===== src/rtl/dot_product_feeder.sv =====
// dot_product_feeder: serial element-pair loader and result register
// for a combinational dot_product core. Pairs stream in over
// valid/ready, are packed into zero-filled vectors that drive the core,
// and the core's result is captured and offered on a valid/ready output.
module dot_product_feeder #(
    parameter int N = 8
) (
    input  logic                     clk,
    input  logic                     rst_n,
    input  logic                     in_valid,
    output logic                     in_ready,
    input  logic [N-1:0]             in_a,
    input  logic [N-1:0]             in_b,
    input  logic                     in_last,
    output logic [N*N-1:0]           vec_a,
    output logic [N*N-1:0]           vec_b,
    input  logic [2*N-1:0]           dp_result,
    output logic                     out_valid,
    input  logic                     out_ready,
    output logic [2*N-1:0]           out_result,
    output logic                     out_short,
    output logic [$clog2(N+1)-1:0]   elem_count
);

    localparam int CNT_W = $clog2(N + 1);
    // Slot index width; kept at least one bit so N=1 still elaborates.
    localparam int IDX_W = (N > 1) ? $clog2(N) : 1;

    typedef enum logic [1:0] {
        LOAD = 2'd0,
        CALC = 2'd1,
        OUT  = 2'd2
    } state_t;

    state_t            state;
    state_t            state_nxt;
    logic [N-1:0][N-1:0] a_q;
    logic [N-1:0][N-1:0] b_q;
    logic [CNT_W-1:0]  cnt_q;
    logic              short_q;
    logic              accept;
    logic              close_vec;
    logic              out_hs;
    logic [IDX_W-1:0]  slot;

    assign accept    = in_valid && in_ready;
    // A vector closes on an explicit last or when the final slot is filled.
    assign close_vec = accept && (in_last || (cnt_q == CNT_W'(N - 1)));
    assign out_hs    = out_valid && out_ready;
    // cnt_q never exceeds N-1 while loading, so the low bits address the slot.
    assign slot      = cnt_q[IDX_W-1:0];

    assign vec_a      = a_q;
    assign vec_b      = b_q;
    assign elem_count = cnt_q;

    // State register.
    always_ff @(posedge clk or negedge rst_n) begin
        if (!rst_n) state <= LOAD;
        else        state <= state_nxt;
    end

    // Next-state logic: LOAD until close, one settle cycle, then hold in OUT.
    always_comb begin
        state_nxt = state;
        case (state)
            LOAD:    if (close_vec) state_nxt = CALC;
            CALC:    state_nxt = OUT;
            OUT:     if (out_ready) state_nxt = LOAD;
            default: state_nxt = LOAD;
        endcase
    end

    // Output decode; in_ready is also gated by reset so nothing is
    // advertised while the block is held in reset.
    always_comb begin
        in_ready  = 1'b0;
        out_valid = 1'b0;
        case (state)
            LOAD:    in_ready  = rst_n;
            OUT:     out_valid = 1'b1;
            default: ;
        endcase
    end

    // Vector assembly: write slot on accept, note short close, clear on handoff.
    always_ff @(posedge clk or negedge rst_n) begin
        if (!rst_n) begin
            a_q     <= '0;
            b_q     <= '0;
            cnt_q   <= '0;
            short_q <= 1'b0;
        end else begin
            if (state == LOAD && accept) begin
                a_q[slot] <= in_a;
                b_q[slot] <= in_b;
                cnt_q     <= cnt_q + CNT_W'(1);
                // cnt+1 < N is the same test as cnt < N-1.
                if (close_vec) short_q <= (cnt_q < CNT_W'(N - 1));
            end
            if (out_hs) begin
                a_q   <= '0;
                b_q   <= '0;
                cnt_q <= '0;
            end
        end
    end

    // Result capture at the end of the settle cycle; held through OUT.
    always_ff @(posedge clk or negedge rst_n) begin
        if (!rst_n) begin
            out_result <= '0;
            out_short  <= 1'b0;
        end else if (state == CALC) begin
            out_result <= dp_result;
            out_short  <= short_q;
        end
    end

endmodule


===== config.mk =====
export PLATFORM = ihp-sg13g2
export DESIGN_NAME = dot_product_feeder
export DESIGN_NICKNAME = d
export VERILOG_FILES = /design/src/rtl/dot_product_feeder.sv
export SDC_FILE = /design/constraint.sdc
export NUM_CORES = 1
export LEC_CHECK = 0
export BUFFER_PORTS_ARGS = -buffer_cell sg13g2_buf_4
export CORE_ASPECT_RATIO = 0.75
export CORE_MARGIN = 20
export CORE_UTILIZATION = 50
export CTS_CLUSTER_SIZE = 7
export DETAILED_ROUTE_END_ITERATION = 8
export PLACE_DENSITY = 0.77
export SLEW_MARGIN = 10
export SYNTH_ARGS = -nofsm -noshare
export SYNTH_HDL_FRONTEND = slang
export SYNTH_SLANG_ARGS = --single-unit

===== constraint.sdc =====
create_clock -name clk -period 1.4 [get_ports clk]
set_clock_uncertainty 0.05 [all_clocks]
set_input_delay 0.35 -clock clk [delete_from_list [all_inputs] [get_ports clk]]
set_output_delay 0.35 -clock clk [all_outputs]
set_load 0.005 [all_outputs]

# Word level (Yosys, flattened, before mapping)
# Index checks and enable logic that the tools add are counted.
op_classes:
  add_sub_neg: 1
  multipliers: 0
  div: 0
  magnitude_cmp: 3
  n_eq_ne: 5
  n_shift: 0
  mux: 15
  bitwise_logic: 0
  n_reduce_logical: 10
op_table:
  columns: ["cell", "count"]
  rows:
  - ["$mux W64", 4]
  - ["$bwmux W64", 2]
  - ["$demux W8 S3", 1]
  - ["$mux W4", 2]
  - ["$mux W8", 1]
  - ["$pmux W2 S3", 1]
  - ["$logic_and A1 B1 Y1", 5]
  - ["$add A4 B1 Y4 const B", 1]
  - ["$eq A4 B3 Y1 const B", 1]
  - ["$lt A3 B4 Y1 const B", 1]
  - ["$lt A4 B3 Y1 const B", 1]
  - ["$mux W2", 2]
  - ["$ne A2 B2 Y1 const B", 2]
  - ["$reduce_and A2 Y1", 2]
  - ["$ge A3 B1 Y1 const B", 1]
  - ["$eq A2 B1 Y1 const B", 1]
  - ["$eq A2 B2 Y1 const B", 1]
  - ["$logic_not A2 Y1", 1]
  - ["$mux W1", 2]
  - ["$reduce_bool A2 Y1", 1]
  - ["$logic_or A1 B1 Y1", 1]
word_totals:
  register_bits: 152
  latch_bits: 0
  mem_bits_rw: 0
  rom_bits: 0
  output_inout_bits: 151
  mem_count: 0

# Logic depth before layout (Yosys ltp)
# Gate-level depths: netlist (run 1).
depth:
  ltp_word: 7
  mapped_depth: 6

# Worst setup path after synthesis (run 1)
# No wires, ideal clock.
synth_timing:
  path_type: "input -> register"
  startpoint: "input port in_valid"
  endpoint: "register a_q, in the netlist vec_a[22]"
  setup_time_ps: 118
  arrival_time_ps: 966
  required_ps: 1232
  setup_slack_ps: 267
  cell_stages: 6
  n_path_buf: 3
  path_cell_list: "and2_1 buf_4 nand4_1 buf_4 buf_8 mux2_1"
synth_between:
  elab_chain_len: 3
synth_rtl:
  columns: ["item", "line_no", "rtl"]
  rows:
  - ["from (decl)", "10", "input logic in_valid,"]
  - ["$logic_and A1 B1 Y1", "46", "assign accept = in_valid && in_ready;"]
  - ["$logic_and A1 B1 Y1", "94", "if (state == LOAD && accept) begin"]
  - ["$reduce_bool A2 Y1 (no line)", null, null]
  - ["to (signal, indexed assignment)", "95", "a_q[slot] <= in_a;"]
  - ["to (decl)", "37", "logic [N-1:0][N-1:0] a_q;"]
# No other way between the ends.
# A chain may end at the register's enable or synchronous reset.

# Worst setup path in the final report (run 1)
layout_timing:
  startpoint: "register state[1]"
  endpoint: "output port in_ready"
layout_between:
  elab_chain_len: 2
layout_rtl:
  columns: ["item", "line_no", "rtl"]
  rows:
  - ["from (decl)", "35", "state_t state;"]
  - ["from (signal assigned)", "60", "else state <= state_nxt;"]
  - ["$logic_not A2 Y1", "79", "case (state)"]
  - ["$mux W1", "79", null]
  - ["to (decl)", "11", "output logic in_ready,"]
# No other way between the ends.

==> impl_metrics.yaml, run 1 <==
logic_synthesis:
  seq_area_frac_synth_pct: 59.7
  synthDistinctLibCells: 30
  synth_area_per_cell_sq_um: 23.4
  yosys.area.top_type_share_pct: 59.7
  ys_top_cells_by_area: "dfrbpq_1, mux2_1, and2_1"
  synth_seq_cells: 152
  synth_top_flop_cell: "dfrbpq_1"
  syn-cell-area_sq_um: 12500
  yosysMostFrequentCell: "dfrbpq_1"
  yosysTopAreaCell: "dfrbpq_1"
  netlist_instances: 533
  ys_warn_count: 1
  yosys-top-cells-count: "dfrbpq_1, mux2_1, and2_1"
  synth_nets: 570
setup_path:
  cp_data_required_time_ps: 1000
  critPathKind: "reg2out"
  end_kind: "primary output"
  cp-start-kind: "register"
  worstPathArrival_ps: 960
  r2r-end: "vec_b[62]"
  rr_startpoint: "elem_count[2]"
  critPathMaxFanout: 4
  reg2regPathDepth: 5
  reg2reg_slack_ps: 120
routing:
  wire_per_inst_um: 34.3
  drtAntennaViolNets: 0
  routed_wl_um: 28100
  firstDrtPassIters: 4
  drtIter0Drc: 176
  vias: 4844
  via_per_inst: 5.91
  drc_errors: 0
grt:
  grt_pass1_vias: 5315
  grt_use_total_pct: 9.50
  antenna_found_initial: 0
  grt_max_degree: 17
  grt_pass1_wl_um: 41900
  gr-total-overflow: 0
pwr:
  power.density_nw_per_um2: 1030
  ir_worst_vdd_uv: 24000
  p_leak_nw: 619
min_path:
  min_path_type: "in2reg"
  hold_path_end: "state[0]"
  min_from: "in_last"
  min_delay_path_depth: 3
sta:
  drv_fanout: 1
  rsz0062_at_grt: "yes"
  min_period_ps: 1360
  max_freq_mhz: 735
  hold_viol: 0
  final_max_slew_viol_count: 0
  maxSlewHeadroom_pct: 90.3
  setup_violations: 0
  period_share_pct: 97.2
  tightestPinTransition_ps: 243
floorplan:
  start_util_pct: 51.9
  pin_count: 188
  core_area_sq_um: 24100
  fp.dieW_um: 222
  tap_cells: 0
  rows: 35
  die_h_um: 177
  fp.dieArea_sq_um: 39300
layout:
  stdcell_count: 819
  multi_input_area_sq_um: 4340
  finish.instance_area_sq_um: 16900
  n_fill_cell: 1015
  fin_nets: 850
  final-seq-area_sq_um: 7450
  diodes: 0
  drive_gt1_share_pct: 33.2
  area_growth_pct: 35.5
clocking:
  clk_latency_ps: 360
  clockBufferDepth: 3
  cts_root_buf: "buf_8"
  cts.htree.levels: 5
  path_clk_slew_ps: 30
  cts.sinks: 152
  numCtsBuffers: 49
  cts_tree: "done"
status:
  outcome: "complete, but fails checks"
  violations: "fanout limit"
place:
  io_buffers: 187
  gp_congestion: 0.552
  dpl_cell_area_sq_um: 15300
  dp_hpwl_um: 21700
  placedCellCount: 757
flow_run:
  maxCapViolCount: 0
power breakdown:
group | switching (mW) | internal, mW
Clock | 1.50 | 3.40
Combinational | 1.21 | 2.62
Sequential | 0.655 | 7.98
Total | 3.36 | 14.0
registers in the layout (all words and copies together) (netlist names):
name        flops
short_q         1
state           2
elem_count      4
vec_b          64
out_short       1
vec_a          64
out_result     16
stage by stage:
step | hold slack [ps] | util (%) | setup WS, ps | setup TNS, ps | power, mW
after floorplan | 213 | - | 267 | 0 | 10.1
final | 122 | 70.3 | 39.8 | 0 | 17.4
after global routing | 97.8 | 70.3 | -13.6 | -13.6 | 18.0
after detailed placement | 247 | 63.5 | -119 | -2180 | 12.5
after CTS | 103 | 70.0 | 6.96 | 0 | 17.5
after global placement | 231 | 63.5 | -36.3 | -209 | 12.4
worst max-delay path: stages (launching register included):
cell      delay [ps]
dfrbpq_2         200
nor2_2           100
buf_8             90
and2_2           120
buf_8             80
cell families (layout without fill, tap and decap cells):
group	Yosys count	after routing	synth area share, %
AO/OA/AOI/OAI	7	7	0.625
flip-flops	152	152	59.7
buffers and inverters	57	343	5.58
multiplexers	147	147	21.4
AND/OR/NAND/NOR	170	170	12.8
routing by layer:
layer   vias up  global-route usage, %  routed length [um]
Metal5        -                      0                   0
Metal4        0                 0.0673                 297
Metal3       58                   15.3               12400
Metal2     2306                   23.5               15400
Metal1     2480                      -                   -
cell type report:
type                       instances  area share (%)
clock buffer                      49            8.89
clock inverter                     8           0.257
inverter                           6           0.193
multi-input combinational        324            25.7
sequential                       152            44.0
timing repair buffer             280            20.9
what timing repair did:
action | in CTS | in global routing
resized for setup | 5 | 2
setup buffers | 1 | 4
hold buffers | 0 | 0
endpoints found under the hold margin | 0 | 0
pin swaps | 1 | 2
setup endpoints to repair | 3 | 11
cells in the final DEF, fill, tap and decap left out:
cell type / netlist / final
inv_1: 6 / 14
nand2_2: 1 / 1
buf_2: 12 / 16
nor3_1: 1 / 1
mux2_1: 147 / 147
nor4_2: 2 / 2
buf_16: 1 / 16
nor2b_1: 3 / 3
or2_1: 1 / 1
or4_1: 1 / 1
nand2_1: 1 / 1
and2_1: 143 / 142
a22oi_1: 1 / 1
nand3_1: 3 / 3
nor2_1: 3 / 2
and3_1: 1 / 1
nor2b_2: 1 / 1
buf_4: 12 / 195
nand4_1: 5 / 5
dfrbpq_1: 152 / 150
a21oi_1: 1 / 1
nor2_2: 0 / 1
a21o_1: 2 / 2
nor4_1: 1 / 1
dfrbpq_2: 0 / 2
or3_1: 1 / 1
o21ai_1: 2 / 2
nand3b_1: 1 / 1
buf_1: 17 / 65
a221oi_1: 1 / 1
buf_8: 9 / 37
and2_2: 0 / 1
nand2b_1: 1 / 1
how the worst max path moves through the flow:
stage                   from  cells past startpoint  slack [ps]   endpoint
global route        state[1]                      4         -10   in_ready
floorplan           in_valid                      6         270  vec_a[22]
finish              state[1]                      4          40   in_ready
CTS                 state[1]                      4           7   in_ready
detailed placement     rst_n                      5        -120  vec_b[33]
global placement       rst_n                      5         -40  vec_b[39]
No activity file was read; power rests on OpenSTA's default activity.
==> inputs of run 2 (changes only) <==
--- a/config.mk
+++ b/config.mk
@@ -12,6 +12,7 @@
 export CTS_CLUSTER_SIZE = 7
 export DETAILED_ROUTE_END_ITERATION = 8
 export PLACE_DENSITY = 0.77
+export REMOVE_ABC_BUFFERS = 1
 export SLEW_MARGIN = 10
 export SYNTH_ARGS = -nofsm -noshare
 export SYNTH_HDL_FRONTEND = slang
==> run 2 against run 1 <==
The flow still finishes with violations (fanout limit). Flip-flop and latch count is the same. Maximum frequency increased by 1.4%. Total power up 0.20%. Routed wire length increased by 2.0%. Hold slack lost 7.4 ps. Largest cell class unchanged.
==> impl_metrics.yaml, run 2 (synthesis gave the netlist of run 1 again) <==
sta:
  hold_viol: 0
  final_max_slew_viol_count: 0
  tightestPinTransition_ps: 381
  holdWs_ps: 115
  period_share_pct: 95.8
  setup_ws_ps: 58.3
  drv_fanout: 1
  rsz0062_at_grt: "no"
  setup_violations: 0
  maxSlewHeadroom_pct: 84.8
  max_freq_mhz: 745
  min_period_ps: 1340
min_path:
  hold_path_end: "state[0]"
  min_from: "in_last"
  min_path_type: "in2reg"
  min_delay_path_depth: 3
place:
  io_buffers: 187
  gp_congestion: 0.548
  post-place-ws_ps: 43.0
  dp_hpwl_um: 21900
  dpl_cell_area_sq_um: 15300
status:
  violations: "fanout limit"
  outcome: "complete, but fails checks"
grt:
  grt_pass1_wl_um: 42600
  grt_max_degree: 17
  grt_pass1_vias: 5327
  antenna_found_initial: 0
  grt_use_total_pct: 9.70
  gr-total-overflow: 0
routing:
  metal3_length_um: 12800
  drtIter0Drc: 283
  route.metal4.wl_um: 294
  via_per_inst: 5.90
  firstDrtPassIters: 4
  wire_per_inst_um: 35.2
  top_layer_used: "Metal4"
  drtAntennaViolNets: 0
  vias: 4798
  drt-metal2-wl_um: 15500
  drc_errors: 0
  routed_wl_um: 28600
flow_run:
  maxCapViolCount: 0
pwr:
  p_leak_nw: 619
  power.density_nw_per_um2: 1030
  ir_worst_vdd_uv: 11600
layout:
  drive_gt1_share_pct: 34.1
  diodes: 0
  final_common_cell: "buf_4"
  multi_input_area_sq_um: 4340
  fin_nets: 844
  final-seq-area_sq_um: 7450
  utilization_pct: 70.1
  layout_common_cells: "buf_4, dfrbpq_1, mux2_1"
  area_growth_pct: 35.2
  finish.instance_area_sq_um: 16900
  n_fill_cell: 1025
clocking:
  cts.sinks: 152
  cts_root_buf: "buf_8"
  clk_latency_ps: 370
  cts_tree: "done"
  path_clk_slew_ps: 30
  clockBufferDepth: 3
  numCtsBuffers: 49
  cts.htree.levels: 5
  hold_buffers: 0
setup_path:
  critPathMaxFanout: 5
  rr_startpoint: "state[0]"
  worstPathArrival_ps: 940
  end_kind: "primary output"
  r2r-end: "vec_b[45]"
  reg2regPathDepth: 4
  critPathKind: "reg2out"
  reg2reg_slack_ps: 180
  cp-start-kind: "register"
  cp_data_required_time_ps: 1000
floorplan:
  fp.dieArea_sq_um: 39300
  rows: 35
  pin_count: 188
  die_h_um: 177
  fp.dieW_um: 222
  tap_cells: 0
  core_area_sq_um: 24100
  start_util_pct: 51.9
## run 2: cell types whose count changed in the layout (fill, tap and decap cells not counted)
cell / delta
buf_1: -13
buf_2: +5
buf_4: +4
buf_8: -2
and2_1: +1
and2_2: -1
dfrbpq_1: +1
dfrbpq_2: -1
## run 2: worst max path at each step
stage                      to  slack, ps  depth (start not counted)       from
floorplan           vec_a[21]      -1800                          3  out_ready
global placement    vec_a[21]         90                          6      rst_n
detailed placement  vec_a[38]         40                          5      rst_n
CTS                  in_ready         50                          4   state[1]
global route         in_ready         10                          4   state[0]
finish               in_ready         60                          4   state[0]
## run 2: final cells by class
class                   instances  share of cell area [%]
clock inverters                 8                   0.258
clock buffers                  49                    8.91
multi-input cells             324                    25.7
flip-flops and latches        152                    44.1
repair buffers                274                    20.8
inverters                       6                   0.194
## run 2: critical path: stages, from the launching register on
cell and delay [ps]:
dfrbpq_1 210, nor2_2 80, buf_2 110, and2_1 100, buf_4 90
## run 2: timing repair
action / in CTS / in global routing
gates resized for setup: 2 / 1
endpoints found under the hold margin: 0 / 0
endpoints found under the setup margin: 1 / 1
pin swaps: 1 / 0
setup buffers: 1 / 0
## run 2: power by group
part | total (mW) | internal (mW) | switching [mW]
Clock | 4.91 | 3.40 | 1.50
Sequential | 8.66 | 7.98 | 0.675
Combinational | 3.84 | 2.61 | 1.23
Total | 17.4 | 14.0 | 3.41
## run 2: metal layers
layer,up-vias,track usage (%)
Metal1,2459,-
Metal2,2299,24.1
Metal3,40,15.6
Metal4,0,0
Metal5,-,0
## run 2: per-stage QoR
| step | setup TNS, ps | std cells | total power [mW] |
|---|---|---|---|
| floorplan | -229820 | 482 | 9.98 |
| global placement | 0 | 755 | 12.4 |
| detailed placement | 0 | 755 | 12.6 |
| CTS | 0 | 813 | 17.5 |
| global route | 0 | 813 | 18.1 |
| finish | 0 | 813 | 17.4 |
==> inputs of run 3 (changes only) <==
==> constraint.sdc (replaced) <==
create_clock -name clk -period 1.5 [get_ports clk]
set_clock_uncertainty 0.05 [all_clocks]
set_input_delay 0.375 -clock clk [delete_from_list [all_inputs] [get_ports clk]]
set_output_delay 0.375 -clock clk [all_outputs]
set_load 0.005 [all_outputs]
==> run 3 against run 2 <==
First-iteration DRC count decreased by 30%. The run still ends with fanout limit unresolved. Final cell count unchanged. Combinational power decreased by 7.3%. Die area unchanged.
==> impl_metrics.yaml, run 3 (synthesis gave the netlist of run 1 again) <==
sta:
  maxSlewHeadroom_pct: 83.3
  tightestPinTransition_ps: 418
  period_share_pct: 97.0
  rsz0062_at_grt: "no"
  setup_ws_ps: 44.8
  tns_ps: 0
  final_max_slew_viol_count: 0
  setup_violations: 0
  min_period_ps: 1460
  max_freq_mhz: 687
  drv_fanout: 1
  hold_viol: 0
floorplan:
  core_area_sq_um: 24100
  die_h_um: 177
  pin_count: 188
  fp.dieArea_sq_um: 39300
  rows: 35
  tap_cells: 0
  fp.dieW_um: 222
  start_util_pct: 51.9
min_path:
  min_path_type: "in2reg"
routing:
  vias: 4791
  drc_errors: 0
  drtIter0Drc: 197
  wire_per_inst_um: 34.5
  routed_wl_um: 28100
  firstDrtPassIters: 4
  drtAntennaViolNets: 0
  via_per_inst: 5.89
clocking:
  cts_tree: "done"
  cts.htree.levels: 5
  cts.sinks: 152
  hold_buffers: 0
  numCtsBuffers: 49
  path_clk_slew_ps: 30
  clk_latency_ps: 360
  clockBufferDepth: 3
  cts_root_buf: "buf_8"
  post-cts-setup-buffers: 0
status:
  outcome: "complete, but fails checks"
  violations: "fanout limit"
pwr:
  pwr-share-clk_pct: 28.2
  p_comb_share_pct: 22.0
  swShare_pct: 19.4
  ir_worst_vdd_uv: 9460
  p_seq_share_pct: 49.8
  p_leak_nw: 624
  power.density_nw_per_um2: 964
  p_sw_mw: 3.15
  p_int_mw: 13.1
place:
  io_buffers: 187
  gp_congestion: 0.544
  post-place-ws_ps: 64.8
  dp_hpwl_um: 21700
layout:
  fin_nets: 844
  area_growth_pct: 34.8
  layout_common_cells: "buf_4, dfrbpq_1, mux2_1"
  drive_gt1_share_pct: 32.3
  final_common_cell: "buf_4"
  utilization_pct: 69.9
  diodes: 0
setup_path:
  cp-start-kind: "register"
  end_kind: "primary output"
  worstPathArrival_ps: 1030
  cp_data_required_time_ps: 1070
  critPathMaxFanout: 6
  critPathKind: "reg2out"
grt:
  antenna_found_initial: 0
  grt_max_degree: 17
  grt_pass1_vias: 5284
  gr-total-overflow: 0
  grt_pass1_wl_um: 41300
  grt_use_total_pct: 9.44
flow_run:
  maxCapViolCount: 0
run 3: per-layer routing:
metal	track usage (%)	vias up	wire length [um]
Metal2	22.5	2270	14700
Metal1	-	2467	-
Metal3	15.9	54	13100
Metal4	0	0	292
Metal5	0	-	0
run 3: final timing paths:
check	from	endpoint	slack [ps]	cells after the start
max reg2reg	state[1]	vec_a[9]	260	4
min reg2reg	short_q	short_q	260	2
max in group asynchronous	rst_n	vec_a[22]	470	4
min in group asynchronous	rst_n	elem_count[0]	410	2
min	in_last	state[0]	140	3
max	state[1]	in_ready	40	4
run 3: critical path, cell delays in order (launching register included):
cell,delay (ps)
dfrbpq_1,210
nor2_2,130
buf_2,130
and2_1,100
buf_4,90
run 3: power groups by stage:
stage / clock network (mW) / registers [mW] / logic (mW)
after floorplan: 0 / 7.90 / 1.42
after global routing: 4.78 / 8.20 / 3.84
after detailed placement: 0 / 8.11 / 3.61
after global placement: 0 / 8.09 / 3.54
final: 4.58 / 8.07 / 3.56
after CTS: 4.60 / 8.09 / 3.63
run 3: area by class of cell:
cell class	instances	area, sq um
clock buffer	49	1500
inverter	6	32.7
timing repair buffer	274	3460
clock inverter	8	43.5
multi-input combinational	324	4340
fill	1004	7240
sequential	152	7450
run 3: through the flow:
| step | instance area [sq um] | total power, mW | hold slack [ps] | instances |
|---|---|---|---|---|
| finish | 16800 | 16.2 | 140 | 813 |
| global route | 16800 | 16.8 | 123 | 813 |
| CTS | 16800 | 16.3 | 123 | 813 |
| detailed placement | 15300 | 11.7 | 247 | 756 |
| global placement | 15300 | 11.6 | 247 | 756 |
| floorplan | 11800 | 9.32 | 213 | 482 |
run 3: timing repair:
| action | 4_1_cts | 5_1_grt |
|---|---|---|
| pin swaps | 0 | 0 |
| endpoints found under the setup margin | 1 | 1 |
| gates resized for setup | 1 | 1 |
